**src/rtl/lfsr_rng_ranged_if.sv**
```systemverilog
// rtl/lfsr_rng_ranged_if.sv - request/seed/result bundle for the ranged LFSR random source
//
// Ports (grouped signals):
//   seed_load  1      load seed into the LFSR on this edge
//   seed       WIDTH  seed value (0 is replaced by 1)
//   req        1      request a ranged number, sampled only while idle
//   modulus    WIDTH  modulus captured with an accepted req, 0 = raw snapshot
//   busy       1      reduction in progress
//   valid      1      one-cycle pulse, value updated
//   value      WIDTH  last result, held until the next valid
//   state      WIDTH  live LFSR register
// Modports: master = requester side (game FSM), slave = generator side.
interface lfsr_rng_ranged_if #(
  parameter int WIDTH = 10
);
  logic             seed_load;
  logic [WIDTH-1:0] seed;
  logic             req;
  logic [WIDTH-1:0] modulus;
  logic             busy;
  logic             valid;
  logic [WIDTH-1:0] value;
  logic [WIDTH-1:0] state;

  modport master (
    output seed_load, seed, req, modulus,
    input  busy, valid, value, state
  );

  modport slave (
    input  seed_load, seed, req, modulus,
    output busy, valid, value, state
  );
endinterface

```
**src/rtl/lfsr_rng_ranged.sv**
```systemverilog
// rtl/lfsr_rng_ranged.sv - free-running Galois LFSR with on-demand modulo-reduced output
//
// Ports:
//   clk    in   single rising-edge clock
//   reset  in   synchronous, active-high
//   bus    slave modport of lfsr_rng_ranged_if (seed_load, seed, req, modulus in;
//          busy, valid, value, state out)
// Parameters:
//   WIDTH       LFSR/seed/modulus/result width, 4..16
//   TAPS        Galois feedback mask in right-shift form, must be maximal-length
//   RESET_SEED  LFSR value after reset, nonzero
module lfsr_rng_ranged #(
  parameter int               WIDTH      = 10,
  parameter logic [WIDTH-1:0] TAPS       = WIDTH'(10'h240),
  parameter logic [WIDTH-1:0] RESET_SEED = WIDTH'(1)
) (
  input  logic              clk,
  input  logic              reset,
  lfsr_rng_ranged_if.slave  bus
);

  localparam int CW = $clog2(WIDTH);

  typedef enum logic {
    IDLE,
    REDUCE
  } fsm_t;

  fsm_t             fsm_q, fsm_d;
  logic [WIDTH-1:0] lfsr_q, lfsr_d;
  logic [WIDTH-1:0] snap_q, snap_d;
  logic [WIDTH-1:0] mod_q, mod_d;
  logic [WIDTH-1:0] rem_q, rem_d;
  logic [WIDTH-1:0] value_q, value_d;
  logic [CW-1:0]    cnt_q, cnt_d;
  logic             valid_q, valid_d;
  // Partial remainder is < mod before the shift, so the shifted value needs one
  // extra bit; after the conditional subtract it fits back into WIDTH bits.
  logic [WIDTH:0]   rem_shift;

  always_ff @(posedge clk) begin
    if (reset) begin
      fsm_q   <= IDLE;
      lfsr_q  <= RESET_SEED;
      snap_q  <= '0;
      mod_q   <= '0;
      rem_q   <= '0;
      cnt_q   <= '0;
      value_q <= '0;
      valid_q <= 1'b0;
    end else begin
      fsm_q   <= fsm_d;
      lfsr_q  <= lfsr_d;
      snap_q  <= snap_d;
      mod_q   <= mod_d;
      rem_q   <= rem_d;
      cnt_q   <= cnt_d;
      value_q <= value_d;
      valid_q <= valid_d;
    end
  end

  always_comb begin
    fsm_d     = fsm_q;
    snap_d    = snap_q;
    mod_d     = mod_q;
    rem_d     = rem_q;
    cnt_d     = cnt_q;
    value_d   = value_q;
    valid_d   = 1'b0;
    rem_shift = {rem_q, snap_q[cnt_q]};

    // The LFSR runs independently of the reducer; a seed load only replaces
    // the shift, it never touches a reduction already in flight.
    if (bus.seed_load) begin
      lfsr_d = (bus.seed == '0) ? WIDTH'(1) : bus.seed;
    end else begin
      lfsr_d = (lfsr_q >> 1) ^ (lfsr_q[0] ? TAPS : '0);
    end

    case (fsm_q)
      IDLE: begin
        if (bus.req) begin
          // Snapshot the pre-update register, even when a seed load lands on the same edge.
          snap_d = lfsr_q;
          mod_d  = bus.modulus;
          rem_d  = '0;
          cnt_d  = CW'(WIDTH - 1);
          fsm_d  = REDUCE;
        end
      end
      REDUCE: begin
        // One restoring-division step per edge, MSB first; always WIDTH steps
        // so latency does not depend on the operands.
        if (rem_shift >= {1'b0, mod_q}) begin
          rem_d = WIDTH'(rem_shift - {1'b0, mod_q});
        end else begin
          rem_d = rem_shift[WIDTH-1:0];
        end
        if (cnt_q == '0) begin
          value_d = (mod_q == '0) ? snap_q : rem_d;
          valid_d = 1'b1;
          fsm_d   = IDLE;
        end else begin
          cnt_d = cnt_q - CW'(1);
        end
      end
      default: fsm_d = IDLE;
    endcase
  end

  assign bus.busy  = (fsm_q == REDUCE);
  assign bus.valid = valid_q;
  assign bus.value = value_q;
  assign bus.state = lfsr_q;

endmodule
```
**src/flat_wrapper.sv**
```systemverilog
// flat-port wrapper written by rule: the top's interface ports become plain ports
module lfsr_rng_ranged_flat 
#(
  parameter int               WIDTH      = 10,
  parameter logic [WIDTH-1:0] TAPS       = WIDTH'(10'h240),
  parameter logic [WIDTH-1:0] RESET_SEED = WIDTH'(1)
)
  (clk, reset, bus_seed_load, bus_seed, bus_req, bus_modulus, bus_busy, bus_valid, bus_value, bus_state);
  lfsr_rng_ranged_if #(.WIDTH(WIDTH)) bus_i ();
  input  logic clk;
  input  logic reset;
  input wire logic [$bits(bus_i.seed_load)-1:0] bus_seed_load;
  input wire logic [$bits(bus_i.seed)-1:0] bus_seed;
  input wire logic [$bits(bus_i.req)-1:0] bus_req;
  input wire logic [$bits(bus_i.modulus)-1:0] bus_modulus;
  output wire logic [$bits(bus_i.busy)-1:0] bus_busy;
  output wire logic [$bits(bus_i.valid)-1:0] bus_valid;
  output wire logic [$bits(bus_i.value)-1:0] bus_value;
  output wire logic [$bits(bus_i.state)-1:0] bus_state;
  assign bus_i.seed_load = bus_seed_load;
  assign bus_i.seed = bus_seed;
  assign bus_i.req = bus_req;
  assign bus_i.modulus = bus_modulus;
  assign bus_busy = bus_i.busy;
  assign bus_valid = bus_i.valid;
  assign bus_value = bus_i.value;
  assign bus_state = bus_i.state;
  lfsr_rng_ranged #(.WIDTH(WIDTH), .TAPS(TAPS), .RESET_SEED(RESET_SEED)) u_core (.clk(clk), .reset(reset), .bus(bus_i));
endmodule
```
**config.mk**
```make
export PLATFORM = asap7
export DESIGN_NAME = lfsr_rng_ranged_flat
export DESIGN_NICKNAME = d
export VERILOG_FILES = /design/src/rtl/lfsr_rng_ranged_if.sv /design/src/rtl/lfsr_rng_ranged.sv /design/src/flat_wrapper.sv
export SDC_FILE = /design/constraint.sdc
export NUM_CORES = 1
export LEC_CHECK = 0
export BUFFER_PORTS_ARGS = -buffer_cell BUFx2_ASAP7_75t_R
export CAP_MARGIN = 20
export CORE_ASPECT_RATIO = 0.7
export CORE_UTILIZATION = 45
export CORNER = TC
export DETAILED_ROUTE_END_ITERATION = 12
export PLACE_DENSITY_LB_ADDON = 0.1
export SLEW_MARGIN = 20
export SYNTH_ARGS = -nofsm -noshare
export SYNTH_HDL_FRONTEND = slang
export SYNTH_SLANG_ARGS = --single-unit
```
**constraint.sdc**
```tcl
# times in ps, capacitances in fF
create_clock -name clk -period 670 [get_ports clk]
set_input_delay 67 -clock clk [delete_from_list [all_inputs] [get_ports clk]]
set_output_delay 67 -clock clk [all_outputs]
set_load 2 [all_outputs]
```
Word level (Yosys, flattened, before mapping). Cells that the tools add are included.

Bitwise logic cells: 2. $add $sub $neg: 2. Mux-type cells: 16. $lt $le $gt $ge: 2. Reductions and logical operators: 7. Eq/ne operators: 2.

Operators by type and width (number): 2-to-1 mux 10 bit (6); logical NOT 10 bit (2); case mux 10 bit (2 select lines) (1); greater-or-equal comparator 11 x 10 -> 1 bit (1); subtractor 10 bit (1); XOR 9 x 10 -> 10 bit (1); 2-to-1 mux 4 bit (2); case mux 4 bit (2 select lines) (1); AND reduction 2 bit (3); < comparator 4 x 5 -> 1 bit (second input constant) (1); binary-select mux 1 bit (select 4 bit) (1); logical NOT 4 bit (1); 2-to-1 mux 1 bit (4); inequality test 2 bit (second input constant) (2); subtractor 4 x 1 -> 4 bit (second input constant) (1); case mux 1 bit (2 select lines) (1); OR reduction 2 bit (1); inverter 1 bit (1).

Register bits after elaboration: 56. Output and inout port bits: 22. Input port bits: 24.

Logic depth before layout (Yosys ltp). Gate-level depths: netlist of run 1.

Depth after elaboration: 5. Mapped depth: 17. Gate-level depth less buffers: 16.

Worst setup path after synthesis of run 1. OpenSTA, ideal clock, no wires.

Path type: register to register. Start point: register u_core.cnt_q[0]. End point: register u_core.value_q[8], in the netlist u_core.bus.value[8]. Data arrival time: 482.8 ps. Cell stages (with the launch flop): 18. Slack: 166.3 ps. Clock period less this slack: 503.7 ps. Cells stage by stage: DFFHQNx1 > BUFx6f > AND2x2 > AO211x2 > AO32x1 > OAI22x1 > OR2x2 > FAx1 > INVx1 > MAJx2 > AO221x1 > AO22x1 > MAJx2 > MAJx2 > XNOR2x2 > OR3x1 > XNOR2x1 > AOI211x1.

Cells in the longest elaborated chain, start to end: 5.

RTL lines: start: declaration (line lfsr_rng_ranged.sv:35) `logic [CW-1:0] cnt_q, cnt_d;`; start signal: assignment (line lfsr_rng_ranged.sv:57) `cnt_q <= cnt_d;`; binary-select mux 1 bit (select 4 bit) (line lfsr_rng_ranged.sv:71) `rem_shift = {rem_q, snap_q[cnt_q]};`; 2-to-1 mux 1 bit (implied by the code) (line lfsr_rng_ranged.sv:71); subtractor 10 bit / greater-or-equal comparator 11 x 10 -> 1 bit (equally long branches) (line lfsr_rng_ranged.sv:96, lfsr_rng_ranged.sv:95); 2-to-1 mux 10 bit (line lfsr_rng_ranged.sv:95) `if (rem_shift >= {1'b0, mod_q}) begin`; 2-to-1 mux 10 bit (line lfsr_rng_ranged.sv:101) `value_d = (mod_q == '0) ? snap_q : rem_d;`; end signal: assignment (line lfsr_rng_ranged.sv:58) `value_q <= value_d;`; end: declaration (line lfsr_rng_ranged.sv:34) `logic [WIDTH-1:0] value_q, value_d;`.

Parallel ways exist; a longest one is shown, timed or not. The select of a mux whose other input is x is not followed. A chain may end at the register's enable or synchronous reset.

Worst setup path in the final report of run 1. Ends and elaborated chain as after synthesis.

==> flow_summary.ini, run 1 <==
[setup_path]
start_kind = flip-flop
worstRegToRegCells = 16
end_kind = flip-flop
worstPathArrival_ps = 607
r2r_end = u_core.bus.value[8]$_SDFFE_PP0P_
worstReg2RegStart = u_core.cnt_q[0]$_SDFFE_PP0P_
worstPathMaxFanout = 11
worstPathRequired_ps = 716
crit_slowest_cell = DFFHQNx1
regToRegSetupSlack_ps = 109
crit_chain = INVx1 -> AO211x2 -> AO32x1 -> OAI22x1 -> OR2x2 -> FAx1 -> INVx1 -> MAJx2 -> AO221x1 -> AO22x1 -> MAJx2 -> MAJx2 -> XNOR2x2 -> OR3x1 -> XNOR2x1 -> AOI211x1
crit_top_cell = MAJx2
critPathMaxStageDelay_ps = 85
critical_path_class = reg2reg

[min_path]
min_path_type = in2reg
hold_start = bus_modulus[5]
min_path_cells = 2
whs_endpoint = u_core.mod_q[5]$_SDFFE_PP0P_

[cells_and_area]
multi_input_area_um2 = 25.8
fin_util_pct = 50.2
num-nets-final = 409
num_antenna_cells = 0
area_growth_pct = 9.95
seq_area_um2 = 16.3
fill_cells = 532
final_cell_mix = 56 x DFFHQNx1, 47 x INVx1, 45 x BUFx2, 38 x NAND2x1, 32 x OA211x2
mostFrequentLayoutCell = DFFHQNx1
drive_gt1_share_pct = 35.3

[global_route]
overflow = 0
grt_pass1_vias = 2866
grt_max_degree = 42
track_usage_pct = 7.81
grt_pass1_wl_um = 1460

[detailed_routing]
routed_wirelength_um = 914
drt-pass1-iter-count = 4
antenna_left = 0
drt-initial-drc-count = 85
route.detailed.drc = 0
post_drt_wl_per_cell_um = 2.04
avgViaCountPerCell = 7.15
vias = 3196

[yosys]
synthesis.area_um2 = 46.0
ys_warn_count = 1
ys_types = 34
netlist_instances = 354
synth_nets = 379
yosysSeqAreaShare_pct = 35.5
synth-async-reset-ratio_pct = 0
syn_area_per_cell_um2 = 0.130
ys_seq_elements = 56
synth-main-ff-cell = DFFHQNx1

[floorplan]
die_w_um = 14.1
io_pins = 46
die_area_um2 = 147
fp.dieH_um = 10.5
fp-row-count = 31
core_um2 = 101
start_util_pct = 45.6

[clock_tree]
cts_tree = done
cts_resized = 0
cts.sinks = 56
cts_max_path_buffers = 2
htreeDepth = 2
cts_root_buffer = BUFx4
worstSkewPairLatency_ps = 60
path_clk_slew_ps = 32
cts_setup_buffers = 0
cts-hold-fix-buffers = 0
cts_buffers = 5

[placement]
gp_congestion = 0.525
io_buffers = 45
place_hpwl_um = 683

[timing]
clock.fmax_mhz = 1780
hold_viol_final = 0
tightest_slew_ps = 219
post-route-min-period_ps = 561
rsz0062_at_grt = false
finClkSkew_ps = 3.88
finalCritPeriodShare_pct = 83.8
slew_headroom_pct = 31.6
tns_ps = 0
slew_violations = 0
finalSetupViolCount = 0
whs_ps = 33.5

[power]
leakage_nw = 41.1
vdd_drop_max_mv = 1.49
cellPowerDensity_nw_per_um2 = 5530
p_total_mw = 0.279

[flow_run]
max-cap-violations = 0

[outcome]
status = finished, final reports clean
[power breakdown]
part	internal, mW	total, mW	switching [mW]
logic	0.0460	0.0904	0.0443
registers	0.110	0.121	0.0114
clock network	0.0353	0.0679	0.0326
total	0.191	0.279	0.0884
[layer usage]
layer / vias to the layer above / routed length (µm) / global-route usage (%)
M1: 1261 / - / -
M2: 1740 / 450 / 21.9
M3: 164 / 361 / 11.9
M4: 31 / 78 / 2.72
M5: 0 / 23 / 2.05
M6: 0 / 0 / 0
M7: - / 0 / 0
[worst max-delay path: cells and delay by family, from the launching register on]
| kind | cells | cell delay, ps |
|---|---|---|
| flip-flops | 1 | 85 |
| AND/OR/NAND/NOR | 2 | 62 |
| AO/OA/AOI/OAI | 6 | 162 |
| buffers and inverters | 2 | 64 |
| XOR/XNOR | 2 | 53 |
| adder cells (fa/ha/maj) | 4 | 119 |
[synthesized netlist by cell type, types with 10 or more instances]
library cell,instances,area (µm²)
AO21x1,22,1.92
INVx1,47,2.06
AOI211x1,10,1.75
OAI22x1,10,1.46
NAND2x1,38,3.32
AND2x2,14,1.22
OR3x1,12,1.05
AND3x1,15,1.31
BUFx2,21,1.53
OA211x2,32,3.73
DFFHQNx1,56,16.3
XNOR2x2,12,1.92
[through the flow]
step	setup WS, ps	instances	area [µm²]
2_1_floorplan	166	354	46.0
3_3_place_gp	120	439	49.4
3_5_place_dp	113	439	49.4
4_1_cts	109	447	50.6
5_1_grt	86.7	447	50.6
6_report	109	447	50.6
[flip-flops by register name, indices dropped and copies added, names as in the netlist]
name              cells
u_core.snap_q        10
u_core.bus.busy       1
u_core.bus.state     10
u_core.rem_q         10
u_core.bus.valid      1
u_core.bus.value     10
u_core.cnt_q          4
u_core.mod_q         10
[cells by family after synthesis]
| family | synth area share [%] |
|---|---|
| simple gates | 19.9 |
| compound gates | 26.1 |
| flops | 35.5 |
| buf+inv | 8.43 |
| xor+xnor | 7.89 |
| fa+ha+maj | 2.16 |
[worst max path at each step]
stage | startpoint | slack (ps) | endpoint | cells after the start
detailed placement | u_core.cnt_q[0]$_SDFFE_PP0P_ | 113 | u_core.bus.value[8]$_SDFFE_PP0P_ | 16
floorplan | u_core.cnt_q[0]$_SDFFE_PP0P_ | 166 | u_core.bus.value[8]$_SDFFE_PP0P_ | 17
global placement | u_core.cnt_q[0]$_SDFFE_PP0P_ | 120 | u_core.bus.value[8]$_SDFFE_PP0P_ | 16
global route | u_core.cnt_q[0]$_SDFFE_PP0P_ | 87 | u_core.bus.value[8]$_SDFFE_PP0P_ | 16
finish | u_core.cnt_q[0]$_SDFFE_PP0P_ | 109 | u_core.bus.value[8]$_SDFFE_PP0P_ | 16
CTS | u_core.cnt_q[0]$_SDFFE_PP0P_ | 109 | u_core.bus.value[8]$_SDFFE_PP0P_ | 16
[final cells by class]
class | instances | share of cell area [%]
Clock inverter | 1 | 0.144
Sequential cell | 56 | 32.3
Inverter | 47 | 4.06
Timing Repair Buffer | 46 | 6.66
Clock buffer | 7 | 2.28
Multi-Input combinational cell | 228 | 51.0
Tap cell | 62 | 3.57
Power figures use the tool's default switching activity.
==> inputs of run 2 (changes only) <==
clock period = 540 ps   (was 670 ps; I/O delays follow)
==> flow_summary.ini, run 2 (synthesized netlist as in run 1, its figures left out) <==
[clock_tree]
cts_buffers = 5
cts_root_buffer = BUFx4
worstSkewPairLatency_ps = 61
cts_max_path_buffers = 2
htreeDepth = 2
cts_tree = done
cts.sinks = 56
cts-hold-fix-buffers = 0
path_clk_slew_ps = 32

[detailed_routing]
route.detailed.drc = 0
routed_wirelength_um = 914
antenna_left = 0
post_drt_wl_per_cell_um = 2.03
vias = 3169
drt-pass1-iter-count = 3
drt-initial-drc-count = 88
avgViaCountPerCell = 7.03

[floorplan]
fp.dieH_um = 10.5
die_w_um = 14.1
io_pins = 46
start_util_pct = 45.6
die_area_um2 = 147
fp-row-count = 31
core_um2 = 101

[timing]
slew_headroom_pct = 32.4
post-route-min-period_ps = 528
finalSetupViolCount = 0
tightest_slew_ps = 216
finalCritPeriodShare_pct = 97.8
setup_ws_ps = 11.7
clock.fmax_mhz = 1890
hold_viol_final = 0
whs_ps = 21.2
finClkSkew_ps = 5.67
rsz0062_at_grt = true
slew_violations = 0

[placement]
place_ws_ps = 10.9
gp_congestion = 0.525
io_buffers = 45
placed_area_um2 = 49.6
place_hpwl_um = 678

[cells_and_area]
drive_gt1_share_pct = 36.5
mostFrequentLayoutCell = DFFHQNx1
design_area_um2 = 50.6
area_growth_pct = 10.0
num-nets-final = 414
num_antenna_cells = 0
fin_util_pct = 50.2
final_cell_mix = 56 x DFFHQNx1, 46 x INVx1, 46 x BUFx2, 38 x NAND2x1, 32 x OA211x2

[global_route]
grt_max_degree = 37
use_m2_pct = 21.4
use_m4_pct = 3.15
overflow = 0
top_usage_layer = M2
grt_pass1_vias = 2924
track_usage_pct = 7.90
grt_pass1_wl_um = 1490
grt_use_m3_pct = 12.5

[setup_path]
critical_path_class = reg2reg
crit_family = compound AO/OA/AOI/OAI gates
worstPathRequired_ps = 586
cp_num_buf_inv = 2
end_kind = flip-flop
crit_top_cell = MAJx2
worstPathArrival_ps = 574
crit_chain = BUFx3 -> AND2x4 -> AO211x2 -> AO32x1 -> OAI22x1 -> OR2x2 -> FAx1 -> INVx1 -> MAJx2 -> AO221x1 -> AO22x2 -> MAJx2 -> MAJx2 -> XNOR2x2 -> OR3x1 -> XNOR2x1 -> AOI211x1
start_kind = flip-flop
crit_slowest_cell = DFFHQNx1
worstPathMaxFanout = 5
critPathMaxStageDelay_ps = 72

[flow_run]
max-cap-violations = 0

[power]
p_total_mw = 0.330
leakage_nw = 41.1
cellPowerDensity_nw_per_um2 = 6510
vdd_drop_max_mv = 1.47

[min_path]
min_path_type = in2reg

[outcome]
status = finished, final reports clean
-- run 2: per-layer routing --
metal / routed length [µm] / vias to the layer above
M1: - / 1270
M2: 451 / 1742
M3: 367 / 126
M4: 73 / 31
M5: 21 / 0
M6: 0 / 0
M7: 0 / -
-- run 2: path summary, 6_finish.rpt --
| kind | startpoint | slack [ps] | depth (start not counted) | endpoint |
|---|---|---|---|---|
| min | bus_seed[4] | 21 | 2 | u_core.bus.state[4]$_SDFF_PP0_ |
| max | u_core.cnt_q[0]$_SDFFE_PP0P_ | 12 | 17 | u_core.bus.value[8]$_SDFFE_PP0P_ |
| max reg2reg | u_core.cnt_q[0]$_SDFFE_PP0P_ | 12 | 17 | u_core.bus.value[8]$_SDFFE_PP0P_ |
| min reg2reg | u_core.rem_q[2]$_SDFFE_PP0P_ | 61 | 1 | u_core.rem_q[2]$_SDFFE_PP0P_ |
-- run 2: final cells by class --
cell class,instances,area (µm²)
clock buffers,7,0.787
multi-input cells,228,25.8
repair buffers,51,3.81
well taps,62,1.81
fillers,534,50.2
inverters,47,2.07
flip-flops and latches,56,16.3
-- run 2: metrics by stage --
| step | setup TNS (ps) | std cells |
|---|---|---|
| global placement | 0 | 442 |
| floorplan | 0 | 354 |
| global route | -8.18 | 451 |
| detailed placement | 0 | 442 |
| finish | 0 | 451 |
| CTS | 0 | 449 |
-- run 2: what timing repair did --
item / in CTS / in global routing
setup endpoints to repair: 0 / 2
resized for setup: 0 / 2
setup buffers: 0 / 2
hold endpoints to repair: 0 / 0
-- run 2: report_power, final --
part / total [mW] / internal (mW) / leakage [nW] / switching, mW
sequential: 0.150 / 0.136 / 12.6 / 0.0136
clock: 0.0645 / 0.0266 / 0.972 / 0.0379
combinational: 0.115 / 0.0592 / 27.5 / 0.0560
==> inputs of run 3 (changes only) <==
CORE_UTILIZATION = 55   (was 45)
GPL_ROUTABILITY_DRIVEN = 0   (was unset)
==> flow_summary.ini, run 3 (synthesized netlist as in run 1, its figures left out) <==
[power]
leakage_nw = 40.8
power_report.internal_total_mw = 0.214
p_seq_share_pct = 46.5
vdd_drop_max_mv = 2.94
p_total_mw = 0.322
sw_frac_of_total_pct = 33.6
switchingPower_mw = 0.108
power_frac_comb_pct = 35.8
cellPowerDensity_nw_per_um2 = 6410
p_clk_share_pct = 17.7

[global_route]
top_usage_layer = M2
use_m2_pct = 24.3
use_m4_pct = 2.54
grt_pass1_wl_um = 1410
grt_use_m3_pct = 15.0
grt_pass1_vias = 2874
overflow = 0
track_usage_pct = 9.00
grt_max_degree = 36

[timing]
post-route-min-period_ps = 529
finClkSkew_ps = 3.99
whs_ps = 22.3
finalSetupViolCount = 0
setup_ws_ps = 10.8
hold_viol_final = 0
tightest_slew_ps = 221
finalCritPeriodShare_pct = 98.0
slew_violations = 0
slew_headroom_pct = 30.8
clock.fmax_mhz = 1890

[cells_and_area]
mostFrequentLayoutCell = DFFHQNx1
num_antenna_cells = 0
multi_input_area_um2 = 25.8
drive_gt1_share_pct = 36.3
fill_cells = 446
area_growth_pct = 9.25
fin_util_pct = 61.2
num-nets-final = 413
seq_area_um2 = 16.3
final_cell_mix = 56 x DFFHQNx1, 46 x INVx1, 46 x BUFx2, 38 x NAND2x1, 32 x OA211x2

[setup_path]
crit_family = compound AO/OA/AOI/OAI gates
end_kind = flip-flop
crit_slowest_cell = DFFHQNx1
cp_num_buf_inv = 2
worstPathMaxFanout = 5
crit_chain = BUFx6f -> AND2x2 -> AO211x2 -> AO32x1 -> OAI22x1 -> OR2x2 -> FAx1 -> INVx1 -> MAJx2 -> AO221x1 -> AO22x2 -> MAJx2 -> MAJx2 -> XNOR2x2 -> OR3x1 -> XNOR2x1 -> AOI211x1
worstPathArrival_ps = 575
start_kind = flip-flop
crit_top_cell = MAJx2
worstPathRequired_ps = 586
critPathMaxStageDelay_ps = 70
critical_path_class = reg2reg

[floorplan]
start_util_pct = 56.1
die_w_um = 12.9
core_um2 = 82.1
io_pins = 46
fp.dieH_um = 9.65
die_area_um2 = 125
fp-row-count = 28

[clock_tree]
cts_max_path_buffers = 2
cts.sinks = 56
cts_tree = done
htreeDepth = 2
cts_buffers = 5
cts-hold-fix-buffers = 0
path_clk_slew_ps = 31
cts_root_buffer = BUFx4
worstSkewPairLatency_ps = 60

[detailed_routing]
drt-initial-drc-count = 75
route.detailed.drc = 0
vias = 3233
drt-pass1-iter-count = 4
post_drt_wl_per_cell_um = 2.02
antenna_left = 0
routed_wirelength_um = 895
avgViaCountPerCell = 7.28

[flow_run]
max-cap-violations = 0

[placement]
place_hpwl_um = 670
place_ws_ps = 13.4
io_buffers = 45

[outcome]
status = finished, final reports clean

[min_path]
min_path_type = in2reg
-- run 3: cell count changes in the layout (fill, tap and decap cells not counted), sizes merged --
cell  change
BUF       -3
INV       +2
-- run 3: worst reg2reg max path, delay by kind of cell (launching register included) --
family                   cells  stage delay [ps]
adder cells (fa/ha/maj)      4              116
AO/OA/AOI/OAI                6              149
flip-flops                   1               70
XOR/XNOR                     2               53
buffers and inverters        2               43
AND/OR/NAND/NOR              3               84
-- run 3: timing repair --
item                                   CTS  global route
endpoints found under the hold margin    0             0
setup endpoints to repair                0             2
setup buffers                            0             2
resized for setup                        0             3
-- run 3: area by class of cell --
cell class                      count  share of cell area [%]
Clock buffer                        5                    1.02
Clock inverter                      2                   0.290
Inverter                           47                    4.12
Multi-Input combinational cell    228                    51.3
Sequential cell                    56                    32.5
Tap cell                           56                    3.25
Timing Repair Buffer               50                    7.48
-- run 3: path summary, 6_finish.rpt --
check | start | end | slack, ps | cells past startpoint
setup / recovery | u_core.cnt_q[0]$_SDFFE_PP0P_ | u_core.bus.value[8]$_SDFFE_PP0P_ | 11 | 17
hold / removal | bus_seed[1] | u_core.bus.state[1]$_SDFF_PP0_ | 22 | 2
hold reg to reg | u_core.rem_q[0]$_SDFFE_PP0P_ | u_core.rem_q[0]$_SDFFE_PP0P_ | 64 | 1
setup reg to reg | u_core.cnt_q[0]$_SDFFE_PP0P_ | u_core.bus.value[8]$_SDFFE_PP0P_ | 11 | 17
-- run 3: per-layer routing --
layer | up-vias | wire (µm)
M7 | - | 0
M6 | 0 | 0
M5 | 0 | 21
M4 | 26 | 80
M3 | 184 | 371
M2 | 1754 | 421
M1 | 1269 | -
-- run 3: stage by stage --
step	setup TNS [ps]	cell area (µm²)	std cells
6_report	0	50.3	444
5_1_grt	-4.41	50.3	444
4_1_cts	0	49.9	441
3_5_place_dp	0	49.3	434
3_3_place_gp	0	49.3	434
2_1_floorplan	0	46.0	354
-- run 3: power by group through the flow --
stage                     clock network (mW)  logic (mW)  registers [mW]
after floorplan                            0       0.104           0.150
after global placement                     0       0.112           0.155
after detailed placement                   0       0.112           0.155
after CTS                             0.0578       0.113           0.150
after global routing                  0.0611       0.120           0.151
final                                 0.0569       0.115           0.150
